<file path="src/rtl/hdr_pkg.sv">
// hdr_merge_n shared types and helpers.
// Mode enum, sideband bit layout, width helpers, hat weight.
package hdr_pkg;

  typedef enum logic {
    HDR_MERGE  = 1'b0,
    HDR_BYPASS = 1'b1
  } hdr_mode_e;

  // Sideband bus layout: {pix, mode, eol, sof, valid}
  localparam int SB_VLD  = 0;
  localparam int SB_SOF  = 1;
  localparam int SB_EOL  = 2;
  localparam int SB_MODE = 3;
  localparam int SB_PIX  = 4;

  function automatic int NUM_W(input int dw, input int n);
    return 2 * dw + $clog2(n);
  endfunction

  function automatic int DEN_W(input int dw, input int n);
    return dw + $clog2(n);
  endfunction

  function automatic int HDR_LAT(input int dw);
    return dw + 4;
  endfunction

  // Hat weight min(z, maxv-z), floored at w_min.
  function automatic logic [11:0] hat_weight(
    input logic [11:0] z,
    input int          dw,
    input int          w_min
  );
    int zi;
    int maxv;
    int w;
    zi   = int'(z);
    maxv = (1 << dw) - 1;
    w    = (zi < maxv - zi) ? zi : maxv - zi;
    if (w < w_min) w = w_min;
    return 12'(w);
  endfunction

endpackage

</file>
<file path="src/rtl/hdr_merge_n_divider.sv">
// Pipelined restoring divider, one quotient bit per stage.
// Ports: num_i/den_i/sb_i in; q_o, rnz_o, sb_o after Q_W clocks.
module hdr_pipe_divider #(
  parameter int NUM_W = 17,
  parameter int DEN_W = 9,
  parameter int Q_W   = 8,
  parameter int SB_W  = 12
) (
  input  logic             clk,
  input  logic             rst,
  input  logic [NUM_W-1:0] num_i,
  input  logic [DEN_W-1:0] den_i,
  input  logic [SB_W-1:0]  sb_i,
  output logic [Q_W-1:0]   q_o,
  output logic             rnz_o,
  output logic [SB_W-1:0]  sb_o
);

  logic [NUM_W-1:0] rem_q [Q_W];
  logic [Q_W-1:0]   quo_q [Q_W];
  logic [SB_W-1:0]  sb_q  [Q_W];
  logic [DEN_W-1:0] den_q [Q_W];

  for (genvar s = 0; s < Q_W; s++) begin : g_st
    localparam int SH = Q_W - 1 - s;

    logic [NUM_W-1:0] rem_in;
    logic [DEN_W-1:0] den_in;
    logic [Q_W-1:0]   quo_in;
    logic [SB_W-1:0]  sb_in;
    logic [NUM_W:0]   dsh;
    logic [NUM_W:0]   diff;
    logic             ge;
    logic [Q_W-1:0]   quo_d;
    logic [NUM_W-1:0] rem_d;

    if (s == 0) begin : g_in0
      assign rem_in = num_i;
      assign den_in = den_i;
      assign quo_in = '0;
      assign sb_in  = sb_i;
    end else begin : g_inn
      assign rem_in = rem_q[s-1];
      assign den_in = den_q[s-1];
      assign quo_in = quo_q[s-1];
      assign sb_in  = sb_q[s-1];
    end

    // Borrow out of the trial subtraction decides the bit.
    assign dsh  = (NUM_W + 1)'(den_in) << SH;
    assign diff = {1'b0, rem_in} - dsh;
    assign ge   = ~diff[NUM_W];

    always_comb begin
      quo_d     = quo_in;
      quo_d[SH] = ge;
      rem_d     = ge ? diff[NUM_W-1:0] : rem_in;
    end

    always_ff @(posedge clk) begin
      rem_q[s] <= rem_d;
      quo_q[s] <= quo_d;
      den_q[s] <= den_in;
    end

    always_ff @(posedge clk) begin
      if (rst) sb_q[s] <= '0;
      else     sb_q[s] <= sb_in;
    end
  end

  assign q_o   = quo_q[Q_W-1];
  assign rnz_o = |rem_q[Q_W-1];
  assign sb_o  = sb_q[Q_W-1];

endmodule

</file>
<file path="src/rtl/hdr_merge_n.sv">
// N-exposure HDR merge: hat-weighted mean, rounded up, 1 pix/clk.
// Ports: in_valid/sof/eol, data_i, cfg_mode/sel in; out_* and data_o.
module hdr_merge_n
  import hdr_pkg::*;
#(
  parameter int DATA_WIDTH = 8,
  parameter int NUM_EXP    = 2,
  parameter int W_MIN      = 1
) (
  input  logic                          clk,
  input  logic                          rst,
  input  logic                          in_valid,
  input  logic                          in_sof,
  input  logic                          in_eol,
  input  logic [NUM_EXP*DATA_WIDTH-1:0] data_i,
  input  logic                          cfg_mode,
  input  logic [1:0]                    cfg_sel,
  output logic                          out_valid,
  output logic                          out_sof,
  output logic                          out_eol,
  output logic [DATA_WIDTH-1:0]         data_o
);

  localparam int DW  = DATA_WIDTH;
  localparam int N   = NUM_EXP;
  localparam int NW  = NUM_W(DW, N);
  localparam int DNW = DEN_W(DW, N);
  localparam int PW  = 2 * DW;
  localparam int SBW = DW + 4;

  hdr_mode_e      mode_q, mode_d;
  logic [1:0]     sel_q, sel_d;
  logic [DW-1:0]  z_in [N];
  logic [DW-1:0]  w_in [N];
  logic [DW-1:0]  byp_pix;

  always_comb begin
    for (int k = 0; k < N; k++) begin
      z_in[k] = data_i[k*DW +: DW];
      w_in[k] = DW'(hat_weight(12'(z_in[k]), DW, W_MIN));
    end
  end

  // The sof pixel already uses the newly sampled config.
  always_comb begin
    mode_d = mode_q;
    sel_d  = sel_q;
    if (in_valid && in_sof) begin
      mode_d = cfg_mode ? HDR_BYPASS : HDR_MERGE;
      sel_d  = (int'(cfg_sel) < N) ? cfg_sel : 2'd0;
    end
    byp_pix = z_in[0];
    for (int k = 1; k < N; k++)
      if (int'(sel_d) == k) byp_pix = z_in[k];
  end

  always_ff @(posedge clk) begin
    if (rst) begin
      mode_q <= HDR_MERGE;
      sel_q  <= 2'd0;
    end else begin
      mode_q <= mode_d;
      sel_q  <= sel_d;
    end
  end

  logic [DW-1:0]  z1_q [N];
  logic [DW-1:0]  w1_q [N];
  logic [PW-1:0]  p2_q [N];
  logic [DNW-1:0] den2_q, den3_q, den_d;
  logic [NW-1:0]  num3_q, num_d;
  logic [SBW-1:0] sb1_q, sb2_q, sb3_q, sb_div;

  always_comb begin
    den_d = '0;
    num_d = '0;
    for (int k = 0; k < N; k++) begin
      den_d = den_d + DNW'(w1_q[k]);
      num_d = num_d + NW'(p2_q[k]);
    end
  end

  always_ff @(posedge clk) begin
    for (int k = 0; k < N; k++) begin
      z1_q[k] <= z_in[k];
      w1_q[k] <= w_in[k];
      p2_q[k] <= PW'(w1_q[k]) * PW'(z1_q[k]);
    end
    den2_q <= den_d;
    num3_q <= num_d;
    den3_q <= den2_q;
  end

  always_ff @(posedge clk) begin
    if (rst) begin
      sb1_q <= '0;
      sb2_q <= '0;
      sb3_q <= '0;
    end else begin
      sb1_q <= {byp_pix, mode_d == HDR_BYPASS,
                in_eol, in_sof, in_valid};
      sb2_q <= sb1_q;
      sb3_q <= sb2_q;
    end
  end

  logic [DW-1:0] q_div;
  logic          rnz;

  hdr_pipe_divider #(
    .NUM_W (NW),
    .DEN_W (DNW),
    .Q_W   (DW),
    .SB_W  (SBW)
  ) u_div (
    .clk   (clk),
    .rst   (rst),
    .num_i (num3_q),
    .den_i (den3_q),
    .sb_i  (sb3_q),
    .q_o   (q_div),
    .rnz_o (rnz),
    .sb_o  (sb_div)
  );

  logic [DW:0]   qr;
  logic [DW-1:0] mres, res_d;
  logic          vld_q, sof_q, eol_q;
  logic [DW-1:0] data_q;

  assign qr    = {1'b0, q_div} + {{DW{1'b0}}, rnz};
  assign mres  = qr[DW] ? {DW{1'b1}} : qr[DW-1:0];
  assign res_d = sb_div[SB_MODE] ? sb_div[SB_PIX +: DW] : mres;

  // data_o holds between pixels so it stays 0 after reset.
  always_ff @(posedge clk) begin
    if (rst) begin
      vld_q  <= 1'b0;
      sof_q  <= 1'b0;
      eol_q  <= 1'b0;
      data_q <= '0;
    end else begin
      vld_q <= sb_div[SB_VLD];
      sof_q <= sb_div[SB_SOF] & sb_div[SB_VLD];
      eol_q <= sb_div[SB_EOL] & sb_div[SB_VLD];
      if (sb_div[SB_VLD]) data_q <= res_d;
    end
  end

  assign out_valid = vld_q;
  assign out_sof   = sof_q;
  assign out_eol   = eol_q;
  assign data_o    = data_q;

endmodule

</file>
<file path="config.mk">
export PLATFORM = ihp-sg13g2
export DESIGN_NAME = hdr_merge_n
export DESIGN_NICKNAME = d
export VERILOG_FILES = /design/src/rtl/hdr_pkg.sv /design/src/rtl/hdr_merge_n_divider.sv /design/src/rtl/hdr_merge_n.sv
export SDC_FILE = /design/constraint.sdc
export NUM_CORES = 1
export LEC_CHECK = 0
export CORE_MARGIN = 18
export CORE_UTILIZATION = 67
export CTS_CLUSTER_SIZE = 8
export DETAILED_ROUTE_END_ITERATION = 10
export DONT_BUFFER_PORTS = 1
export MAX_ROUTING_LAYER = Metal4
export PLACE_DENSITY = 0.87
export SETUP_SLACK_MARGIN = 0.2
export SYNTH_ARGS = -nofsm -noshare
export SYNTH_HDL_FRONTEND = slang
export SYNTH_HIERARCHICAL = 1
export SYNTH_SLANG_ARGS = --single-unit
</file>
<file path="constraint.sdc">
create_clock -name clk -period 5.6 [get_ports clk]
set_clock_uncertainty 0.1 [all_clocks]
set_input_delay 1.12 -clock clk [delete_from_list [all_inputs] [get_ports clk]]
set_output_delay 1.12 -clock clk [all_outputs]
set_load 0.01 [all_outputs]
</file>
Word-level counts from Yosys, hierarchy flattened
Memory sizes are Yosys's and may differ from the RTL's.
Cells that the tools add are included.
Word-level totals
  register bits: 85
  RAM bits: 432
  bits of input ports: 24
  word-level logic and storage cells: 90
  memories: 7
Cells by class
  $add $sub $neg: 13
  multipliers: 2
  $lt $le $gt $ge: 5
  equality and inequality tests: 1
  multiplexer cells: 30
  bitwise operators: 18
  reduce and logical (&&, ||, !) cells: 2
Memory list
  u_div.rem_q: words 8, bits a word 17, read ports 8, clocked after memory_dff 0, wr ports 8, RTL line hdr_merge_n_divider.sv:19  | logic [NUM_W-1:0] rem_q [Q_W];
  u_div.sb_q: words 8, bits a word 12, read ports 8, clocked after memory_dff 0, wr ports 8, RTL line hdr_merge_n_divider.sv:21  | logic [SB_W-1:0] sb_q [Q_W];
  u_div.den_q: words 8, bits a word 9, read ports 7, clocked after memory_dff 0, wr ports 8, RTL line hdr_merge_n_divider.sv:22  | logic [DEN_W-1:0] den_q [Q_W];
  u_div.quo_q: words 8, bits a word 8, read ports 8, clocked after memory_dff 0, wr ports 8, RTL line hdr_merge_n_divider.sv:20  | logic [Q_W-1:0] quo_q [Q_W];
  p2_q: words 2, bits a word 16, read ports 2, clocked after memory_dff 0, wr ports 2, RTL line hdr_merge_n.sv:69  | logic [PW-1:0] p2_q [N];
  w1_q: words 2, bits a word 8, read ports 2, clocked after memory_dff 0, wr ports 2, RTL line hdr_merge_n.sv:68  | logic [DW-1:0] w1_q [N];
  1 more memories
Operator list (count)
  $mux W17: 8
  $mux W12: 8
  $lt A32 B2 Y1 const B: 2
  $lt A9 B32 Y1: 2
  $mux W32: 2
  $mux W8: 5
  $mul A8 B8 Y16: 2
  $sub A17 B10 Y18: 1
  $sub A17 B11 Y18: 1
  $sub A17 B12 Y18: 1
  $sub A17 B13 Y18: 1
  $sub A17 B14 Y18: 1
  $sub A17 B15 Y18: 1
  $sub A17 B16 Y18: 1
  $sub A17 B9 Y18: 1
  $sub A8 B8 Y9 const A: 2
  $add A16 B16 Y17: 1
  $reduce_or A17 Y1: 1
  $add A8 B1 Y9: 1
  $add A8 B8 Y9: 1
  $not A1 Y1: 8
  $or A1 B1 Y1: 8
  $mux W1: 5
  $mux W2: 2
  4 further kinds: 5

Depth between registers and ports, before layout
Gate-level depths: netlist of run 1.
  depth after elaboration: 5
  gate-level depth with buffers: 18

By module
Netlist of run 1, hierarchy kept.
Modules (own cells, without submodules)
  hdr_pipe_divider: instances 1, cells each 1155, area each 24323.5 um^2
  hdr_merge_n: instances 1, cells each 1295, area each 18692.7 um^2

Worst setup path after synthesis of run 1
Ideal clock, no wire load.
  path type: reg2reg
  start point: mem w1_q[0][9] (netlist bit)
  end point: mem p2_q[0][29] (netlist bit)
  setup time: 0.120 ns
  data arrival time: 2.344 ns
  slack: 3.036 ns
  stages on the path, launching flop included: 17
  cell sequence: dfrbpq_1 -> buf_16 -> and2_2 -> buf_8 -> or3_1 -> a221oi_1 -> xnor2_1 -> nor4_2 -> nor4_2 -> xnor2_1 -> a22oi_1 -> or4_1 -> a221oi_1 -> o21ai_1 -> and2_2 -> o21ai_1 -> and4_1
RTL lines (RTL line)
  start: declaration: hdr_merge_n.sv:68
  end: declaration: hdr_merge_n.sv:69

==> reports/qor.yml, run 1 <==
status:
  status: "complete, but fails checks"
  violations: "max-fanout violations"
worst_hold_path:
  hold_class: "register to register"
  whs_path_depth: 0
  hold_end: "u_div/quo_q[1][7]$_DFF_P_"
  hp-start: "u_div/quo_q[0][7]$_DFF_P_"
floorplan:
  n_tap_cell: 0
  die_width_um: 289
  dieArea_um2: 83700
  coreArea_um2: 63100
  pin_count: 35
  start_util_pct: 68.2
  die_h_um: 289
  std_cell_rows: 66
routing:
  finalWirelength_um: 68200
  firstDrtPassIters: 7
  post_drt_wl_per_cell_um: 23.1
  drt_iter0_drc: 1532
  drcViolationCount: 0
  ant_nets: 0
  vias_per_cell: 6.08
  vias: 18000
synth:
  synthCells: 2450
  synth_common_cells: "477 x dfrbpq_1, 229 x nand2_1, 216 x xnor2_1"
  syn_area_um2: 43000
  synthFlopType: "dfrbpq_1"
  yosysMostFrequentCell: "dfrbpq_1"
  yosysWarnings: 4
  synth.area.top_cells: "dfrbpq_1 54%, xnor2_1 7.3%, xor2_1 4.3%, nor2b_1 4.2%, nand2_1 3.9%"
  yosysTopAreaCell: "dfrbpq_1"
  synth_area_per_cell_um2: 17.6
  ys_ff_latch: 477
  yosysSeqAreaShare_pct: 54.3
  ys_types: 38
  synth_top_area_share_pct: 54.3
clock_network:
  clock_path_buffers: 3
  clk_pin_slew_ns: 0.03
  cts_root_buffer: "buf_8"
  cts_buffers: 77
  clock_latency_ns: 0.40
  cts-resized-gates: 0
  cts.sinks: 477
  cts_setup_buffers: 0
  cts_tree: "done"
  cts_max_level: 4
  holdBufCountCts: 0
layout:
  utilization_pct: 78.4
  drive_above_1_share_pct: 3.41
  antenna_cells: 0
  design_area_um2: 49500
  nets: 2979
  synthToLayoutAreaGrowth_pct: 15.0
worst_setup_path:
  end_kind: "register"
  rrSetupSlack_ns: 2.40
  critPathTopFamily: "simple AND/OR/NAND/NOR gates"
  path_cells: "buf_1, buf_1, a21oi_1, or3_1, a221oi_1, xor2_1, nor4_1, nor4_2, xnor2_1, a22oi_1, or4_1, a221oi_1, o21ai_1, and2_2, o21ai_1, and4_1"
  slowest_delay_ns: 0.27
  r2r-start: "w1_q[0][10]$_SDFF_PP0_"
  startpoint_type: "register"
  critPathKind: "register to register"
  cp.arrival_ns: 3.38
  worstPathMaxFanout: 8
  rr_worst_depth: 16
  worstPathRequired_ns: 5.78
  cp_num_buf_inv: 2
  regToRegEndpoint: "p2_q[0][29]$_DFF_P_"
  crit_slowest_cell: "nor4_1"
timing:
  min_period_ns: 3.20
  tns_ns: 0
  fmax_ghz: 0.312
  slew_violations: 0
  min_period_over_period_pct: 57.2
  setup_viol: 0
  hold_viol: 0
  finalWorstSetupSlack_ns: 2.40
  rsz0062_at_grt: "false"
  tightest_slew_ns: 0.646
  drv_fanout: 1
  max_slew_margin_pct: 74.2
place:
  place_worst_setup_slack_ns: 2.50
  portBuffers: 0
  gp_congestion: 0.592
  place_area_um2: 45800
  dp_hpwl_um: 44000
pwr:
  finalPower_uw: 12700
  ir_drop_mv: 2.98
  pwr_density_cell_nw_per_um2: 256
  leakage_uw: 1.23
grt:
  grt_pass1_vias: 16600
  grt_overflow: 0
  grt_pass1_wl_um: 110000
  track_usage_pct: 14.6
  grt_antenna_before_repair: 0
  grt_max_degree: 144
run:
  maxCapViolations: 0
## stage by stage
step,instances,hold WS (ns)
after floorplan,2927,0.0836
after global placement,2876,0.0839
after detailed placement,2876,0.0842
after CTS,2958,0.0548
after global routing,2958,0.0584
final,2958,0.0852
## state kept, by name, summed over array words and instances, names as in the netlist, 14 cells and up
signal	count
z1_q	16
u_div/den_q	63
u_div/rem_q	136
u_div/sb_q	96
p2_q	32
u_div/quo_q	36
w1_q	14
num3_q	17
## cell type report
| class | instances | area, um^2 |
|---|---|---|
| inverter | 100 | 544 |
| sequential | 477 | 23400 |
| multi-input combinational | 1758 | 18000 |
| clock buffer | 82 | 3680 |
| timing repair buffer | 61 | 443 |
| fill | 2269 | 13600 |
| tie | 480 | 3480 |
## how the worst max path moves through the flow
stage | from | end | slack (ns) | depth (start not counted)
4_1_cts | w1_q[0][10]$_SDFF_PP0_ | p2_q[0][28]$_DFF_P_ | 2.49 | 16
5_1_grt | w1_q[0][10]$_SDFF_PP0_ | p2_q[0][28]$_DFF_P_ | 2.21 | 16
3_5_place_dp | w1_q[0][10]$_SDFF_PP0_ | p2_q[0][29]$_DFF_P_ | 2.50 | 16
6_report | w1_q[0][10]$_SDFF_PP0_ | p2_q[0][29]$_DFF_P_ | 2.40 | 16
3_3_place_gp | w1_q[0][10]$_SDFF_PP0_ | p2_q[0][29]$_DFF_P_ | 2.61 | 16
2_1_floorplan | w1_q[0][9]$_SDFF_PP0_ | p2_q[0][29]$_DFF_P_ | 3.04 | 16
## power by group
part           internal, uW  switching [uW]
Clock                  2100            1020
Sequential             5910             437
Combinational          1450            1760
## layout by cell type (no fill, tap or decap), drive strengths merged
cell type	count
xnor2	216
or3	8
xor2	126
nor3	56
nand3	50
a221oi	38
a21o	36
tiehi	477
and4	6
nor2b	200
nand4	21
or2	33
mux2	21
nand3b	12
nand2b	87
dfrbpq	477
and2	63
nor4	22
buf	143
a22oi	35
tielo	3
nand2	239
a21oi	152
inv	100
o21ai	142
or4	4
nor2	182
and3	9
## layer usage
metal,track usage [%],share of wire (%),routed length (um)
Metal3,11.2,31,20800
Metal2,32.6,60,41200
Metal5,-,0,0
Metal4,1.13,9.1,6190
## cells by family (layout without fill, tap and decap cells)
logic type	count (synthesis)	in the layout	share of synthesized area (%)
and+or+nand+nor	992	992	19.9
xor gates and xnor gates	342	342	11.5
muxes	21	21	0.886
AOI/OAI and AO/OA	403	403	9.44
DFF	477	477	54.3
other	3	480	0.0506
buffers and inverters	212	243	3.84
Power figures use the tool's default switching activity.
==> run 2, diff against run 1 <==
Settings changed: ABC_AREA from default to 1, CORE_UTILIZATION 67 to 62, PLACE_DENSITY 0.87 to 0.82.
Clock period 5.6 ns to 3.1 ns, I/O delays scaled along.
==> reports/qor.yml, run 2 <==
status:
  status: "complete, but fails checks"
  violations: "max-fanout violations"
worst_hold_path:
  hold_end: "u_div/quo_q[7][4]$_DFF_P_"
  whs_path_depth: 0  # unchanged
  hold_class: "register to register"
  hp-start: "u_div/quo_q[6][4]$_DFF_P_"
layout:
  synthToLayoutAreaGrowth_pct: 15.8
  top_register: "u_div/rem_q"
  num-fill-cells: 2673  # +18%
  final_cell_mix: "477 x dfrbpq_1, 477 x tiehi, 417 x nand2_1"
  largest_reg_flops: 136  # unchanged
  antenna_cells: 0  # unchanged
  drive_above_1_share_pct: 6.35  # +2.9 points
  largestRegisters: "u_div/rem_q (136), u_div/sb_q (96), u_div/den_q (63)"
  nets: 2901  # -2.6%
routing:
  post_drt_wl_per_cell_um: 17.6  # -24%
  finalWirelength_um: 50800  # -26%
  metal4_length_um: 3170  # -49%
  drcViolationCount: 0  # unchanged
  vias_per_cell: 5.06  # -17%
  drt-metal2-wl_um: 32900  # -20%
  ant_nets: 0  # unchanged
  firstDrtPassIters: 4  # -3
  drt_iter0_drc: 785  # -49%
  dr.max_layer_used: "Metal4"
  wl_metal3_um: 14700  # -29%
  vias: 14600  # -19%
worst_setup_path:
  crit_slowest_cell: "dfrbpq_1"
  regToRegEndpoint: "p2_q[0][29]$_DFF_P_"
  critPathTopFamily: "simple AND/OR/NAND/NOR gates"
  critPathKind: "register to register"
  rr_worst_depth: 20  # +4
  startpoint_type: "register"
  cp_num_buf_inv: 1  # -1
  end_kind: "register"
  rrSetupSlack_ns: 0.51  # -1.89 ns
  slowest_delay_ns: 0.22  # -0.05 ns
  worstPathRequired_ns: 3.26  # -2.52 ns
  worstPathMaxFanout: 6  # -2
  path_cells: "buf_1, nand2_2, nor2_2, xnor2_1, xnor2_1, xor2_1, xnor2_1, xor2_1, nor2_1, a21oi_2, o21ai_1, nand2_1, nand2_2, nand2_2, nand2_2, nand2_2, nand3_1, nand3_1, nand2_2, xor2_1"
  r2r-start: "w1_q[0][8]$_SDFF_PP1_"
  crit_top_cell: "nand2_2"
  cp.arrival_ns: 2.75  # -0.63 ns
timing:
  rsz0062_at_grt: "false"
  whs_ns: 0.0869  # +0.00169 ns
  tightest_slew_ns: 0.420  # -0.226 ns
  hold_viol: 0  # unchanged
  setup_viol: 0  # unchanged
  min_period_over_period_pct: 83.5  # +26 points
  slew_violations: 0  # unchanged
  min_period_ns: 2.59  # -0.612 ns
  fmax_ghz: 0.386  # +24%
  drv_fanout: 1  # unchanged
  tns_ns: 0  # unchanged
  max_slew_margin_pct: 83.2  # +9.0 points
  finalWorstSetupSlack_ns: 0.511  # -1.89 ns
grt:
  grt_pass1_wl_um: 84000  # -23%
  grt_overflow: 0  # unchanged
  grt_max_degree: 134  # -6.9%
  track_usage_pct: 10.9  # -3.7 points
  grt_pass1_vias: 13900  # -16%
  grt_antenna_before_repair: 0  # unchanged
clock_network:
  cts_buffers: 77  # unchanged
  cts.sinks: 477  # unchanged
  clock_path_buffers: 3  # unchanged
  clock_latency_ns: 0.40  # about the same
  cts_tree: "done"
  cts_max_level: 4  # unchanged
  cts_root_buffer: "buf_8"
  clk_pin_slew_ns: 0.02  # about the same
  cts-resized-gates: 0  # unchanged
  cts_setup_buffers: 0  # unchanged
  holdBufCountCts: 0  # unchanged
floorplan:
  std_cell_rows: 67  # +1.5%
  die_width_um: 293  # +1.2%
  die_h_um: 293  # +1.2%
  n_tap_cell: 0  # unchanged
  coreArea_um2: 64900  # +2.9%
  pin_count: 35  # unchanged
  start_util_pct: 63.0  # -5.2 points
  dieArea_um2: 85700  # +2.4%
synth:
  syn_area_um2: 40900  # -4.9%
  synth_common_cells: "477 x dfrbpq_1, 417 x nand2_1, 217 x inv_1"
  ys_ff_latch: 477  # unchanged
  synthCells: 2351  # -4.0%
  ys_types: 36  # -5.3%
  yosysWarnings: 4  # unchanged
  synth.area.top_cells: "dfrbpq_1 57%, nand2_1 7.4%, xnor2_1 6.4%, xor2_1 4.6%, nor2b_1 3.5%"
  synth_top_area_share_pct: 57.1  # +2.8 points
  synth_area_per_cell_um2: 17.4  # -0.94%
  yosysTopAreaCell: "dfrbpq_1"
  yosysMostFrequentCell: "dfrbpq_1"
  yosysSeqAreaShare_pct: 57.1  # +2.8 points
  synthFlopType: "dfrbpq_1"
pwr:
  leakage_uw: 1.44  # +17%
  ir_drop_mv: 15.3  # +410%
  pwr_density_cell_nw_per_um2: 473  # +85%
place:
  place_worst_setup_slack_ns: 0.550  # -1.95 ns
  portBuffers: 0  # unchanged
  gp_congestion: 0.660  # +11%
  dp_hpwl_um: 37200  # -16%
run:
  maxCapViolations: 0  # unchanged
-- run 2: cell types whose count changed in the layout (fill, tap and decap cells not counted), sizes merged, moves of 35 or more --
cell	change
nor3	-45
xnor2	-35
nand2	+254
o21ai	-60
and2	-40
inv	+120
nand3	+49
a221oi	-38
nor2b	-42
-- run 2: power breakdown --
group	internal, uW	total, uW	switching (uW)
clock	3790	5530	1740
combinational	2420	5530	3110
sequential	10800	11300	580
total	17000	22400	5430
-- run 2: layout make-up --
class / count / area, um^2 / share of cell area [%]
clock buffers: 82 / 3680 / 7.77
tie cells: 480 / 3480 / 7.36
repair buffers: 41 / 299 / 0.632
inverters: 220 / 1210 / 2.55
multi-input cells: 1580 / 15300 / 32.3
flip-flops and latches: 477 / 23400 / 49.4
-- run 2: per-layer routing --
metal / vias to the layer above / track usage (%)
Metal5: - / -
Metal4: 0 / 0.896
Metal3: 442 / 8.85
Metal2: 5875 / 23.5
Metal1: 8265 / -
-- run 2: per-stage QoR --
step                      util, %  cells  cell area [um^2]  total power, uW
after floorplan                 -   2828             44400            15900
after global placement       67.3   2798             43700            16500
after detailed placement     67.3   2798             43700            16800
after CTS                    72.9   2880             47300            22500
after global routing         72.9   2880             47300            23600
final                        72.9   2880             47300            22400
-- run 2: kinds of logic after synthesis --
group / synth area share, %
xor gates and xnor gates: 11.0
DFF: 57.1
buffers and inverters: 5.38
AOI/OAI and AO/OA: 5.29
other: 0.0532
and+or+nand+nor: 21.1
-- run 2: how the worst max path moves through the flow --
stage                                     start                   to  slack [ns]  cells after the start
after floorplan             z1_q[0][14]$_DFF_P_  p2_q[0][29]$_DFF_P_        0.95                     20
after global placement    w1_q[0][1]$_SDFF_PP0_  p2_q[0][14]$_DFF_P_        0.70                     21
after detailed placement  w1_q[0][8]$_SDFF_PP1_  p2_q[0][29]$_DFF_P_        0.55                     20
after CTS                 w1_q[0][8]$_SDFF_PP1_  p2_q[0][29]$_DFF_P_        0.53                     20
after global routing      w1_q[0][9]$_SDFF_PP0_  p2_q[0][29]$_DFF_P_        0.28                     25
final                     w1_q[0][8]$_SDFF_PP1_  p2_q[0][29]$_DFF_P_        0.51                     20
-- run 2: worst reg2reg max path: stages (launching register included) --
cell,delay (ns)
dfrbpq_1,0.22
buf_1,0.19
nand2_2,0.12
nor2_2,0.08
xnor2_1,0.12
xnor2_1,0.14
xor2_1,0.19
xnor2_1,0.13
xor2_1,0.11
nor2_1,0.15
a21oi_2,0.11
o21ai_1,0.15
nand2_1,0.11
nand2_2,0.06
nand2_2,0.05
nand2_2,0.04
nand2_2,0.05
nand3_1,0.06
nand3_1,0.11
nand2_2,0.06
xor2_1,0.11
==> run 3, diff against run 2 <==
Clock period 3.1 ns to 2.7 ns, I/O delays scaled along.
==> reports/qor.yml, run 3 (same netlist as run 2, synthesis figures left out) <==
worst_setup_path:
  path_cells: "buf_2, nand2_2, xnor2_1, xnor2_1, nand2_2, nand2_2, xnor2_1, xor2_1, nand2_1, nand3_1, nand2_2, nor2_2, o21ai_1, nand2_2, nand2_2, nand2_2, nand2_2, nand2_2, nand3_1, nand3_1, nand2_2, nand2_2, nand3_1"
  worstPathMaxFanout: 5  # -1
  critPathKind: "register to register"
  critPathTopFamily: "simple AND/OR/NAND/NOR gates"
  end_kind: "register"
  worstPathRequired_ns: 2.87  # -0.39 ns
  crit_slowest_cell: "dfrbpq_2"
  cp_num_buf_inv: 1  # unchanged
  cp.arrival_ns: 2.53  # -0.22 ns
  startpoint_type: "register"
  crit_top_cell: "nand2_2"
  slowest_delay_ns: 0.22  # about the same
routing:
  vias_per_cell: 5.10  # +0.71%
  post_drt_wl_per_cell_um: 18.0  # +2.4%
  firstDrtPassIters: 5  # +1
  wl_metal3_um: 15200  # +3.3%
  finalWirelength_um: 53200  # +4.8%
  vias: 15000  # +3.1%
  drt_iter0_drc: 858  # +9.3%
  drcViolationCount: 0  # unchanged
  drt-metal2-wl_um: 34600  # +5.2%
  ant_nets: 0  # unchanged
  metal4_length_um: 3400  # +7.3%
floorplan:
  pin_count: 35  # unchanged
  n_tap_cell: 0  # unchanged
  die_h_um: 293  # unchanged
  coreArea_um2: 64900  # unchanged
  std_cell_rows: 67  # unchanged
  start_util_pct: 63.0  # unchanged
  die_width_um: 293  # unchanged
  dieArea_um2: 85700  # unchanged
grt:
  grt_max_degree: 134  # unchanged
  grt_overflow: 0  # unchanged
  grt_pass1_wl_um: 84900  # +1.1%
  grt_antenna_before_repair: 0  # unchanged
  grt_pass1_vias: 13800  # -1.3%
  track_usage_pct: 11.1  # +0.14 points
layout:
  drive_above_1_share_pct: 8.51  # +2.2 points
  layout_commonest_cell: "tiehi"
  antenna_cells: 0  # unchanged
  largestRegisters: "u_div/rem_q (136), u_div/sb_q (96), u_div/den_q (63)"
  nets: 2969  # +2.3%
  top_register: "u_div/rem_q"
  largest_reg_flops: 136  # unchanged
  num-fill-cells: 2639  # -1.3%
  final_cell_mix: "477 x tiehi, 456 x dfrbpq_1, 397 x nand2_1"
  synthToLayoutAreaGrowth_pct: 17.6
  final_cells: 2948  # +2.4%
clock_network:
  clock_latency_ns: 0.40  # about the same
  clock_path_buffers: 3  # unchanged
  clk_pin_slew_ns: 0.03  # about the same
  cts_root_buffer: "buf_8"
  cts.sinks: 477  # unchanged
  holdBufCountCts: 0  # unchanged
  cts_max_level: 4  # unchanged
  cts_buffers: 77  # unchanged
  cts_tree: "done"
status:
  status: "complete, but fails checks"
  violations: "max-fanout violations"
pwr:
  leakage_uw: 1.40  # -2.5%
  ir_drop_mv: 16.7  # +9.1%
  finalPower_uw: 26000  # +16%
  pwr_density_cell_nw_per_um2: 541  # +14%
timing:
  drv_fanout: 1  # unchanged
  tns_ns: 0  # unchanged
  rsz0062_at_grt: "true"
  tightest_slew_ns: 0.287  # -0.133 ns
  fmax_ghz: 0.423  # +9.4%
  max_slew_margin_pct: 88.5  # +5.3 points
  slew_violations: 0  # unchanged
  hold_viol: 0  # unchanged
  setup_viol: 0  # unchanged
  min_period_ns: 2.37  # -0.223 ns
  min_period_over_period_pct: 87.6  # +4.1 points
run:
  maxCapViolations: 0  # unchanged
place:
  portBuffers: 0  # unchanged
  dp_hpwl_um: 38300  # +3.1%
  place_inst: 2803  # +0.18%
  gp_congestion: 0.651  # -1.4%
worst_hold_path:
  hold_class: "input port to register"
[run 3: cell count changes in the layout (fill, tap and decap cells not counted), sizes merged]
cell / delta
buf: +68
[run 3: path summary, 6_finish.rpt]
path                                from                   endpoint  slack, ns  cells past startpoint
setup reg to reg  w1_q[0][10]$_SDFF_PP0_        p2_q[0][30]$_DFF_P_       0.33                     23
setup / recovery  w1_q[0][10]$_SDFF_PP0_        p2_q[0][30]$_DFF_P_       0.33                     23
hold reg to reg        num3_q[4]$_DFF_P_  u_div/rem_q[0][4]$_DFF_P_       0.09                      0
hold / removal                data_i[13]        z1_q[0][13]$_DFF_P_       0.07                      0
[run 3: area by class of cell]
class                   count  area, um^2  area share [%]
flip-flops and latches    477       23400            48.7
tie cells                 480        3480            7.25
clock buffers              82        3680            7.65
multi-input cells        1580       15400            32.1
inverters                 220        1210            2.53
repair buffers            109         862            1.79
[run 3: worst register-to-register path, stage delays in order (launching register included)]
cell and delay (ns):
dfrbpq_2 0.22, buf_2 0.10, nand2_2 0.06, xnor2_1 0.17, xnor2_1 0.14, nand2_2 0.09
nand2_2 0.04, xnor2_1 0.15, xor2_1 0.18, nand2_1 0.10, nand3_1 0.07, nand2_2 0.07
nor2_2 0.06, o21ai_1 0.09, nand2_2 0.05, nand2_2 0.06, nand2_2 0.04, nand2_2 0.06
nand2_2 0.04, nand3_1 0.11, nand3_1 0.07, nand2_2 0.07, nand2_2 0.03, nand3_1 0.06
[run 3: through the flow]
step	util [%]	cell area, um^2	setup slack (ns)	hold slack [ns]
floorplan	-	44400	0.555	0.0836
global placement	67.3	43700	0.395	0.0836
detailed placement	67.3	43700	0.259	0.0842
CTS	73.0	47400	0.245	0.0234
global route	74.1	48100	0.128	0.00298
finish	74.1	48100	0.334	0.0685
[run 3: what timing repair did]
action | 4_1_cts | 5_1_grt
gates resized for setup | 0 | 69
endpoints found under the setup margin | 0 | 22
setup buffers | 0 | 63
[run 3: power by group]
part	internal, uW	total [uW]	switching, uW
clock	4350	6370	2020
sequential	12400	13000	677
combinational	2880	6580	3690
[run 3: layer usage]
layer | global-route usage [%] | part of all wire (%) | vias up
Metal4 | 0.320 | 6.4 | 0
Metal5 | - | 0 | -
Metal1 | - | - | 8403
Metal3 | 8.71 | 29 | 535
Metal2 | 24.7 | 65 | 6094
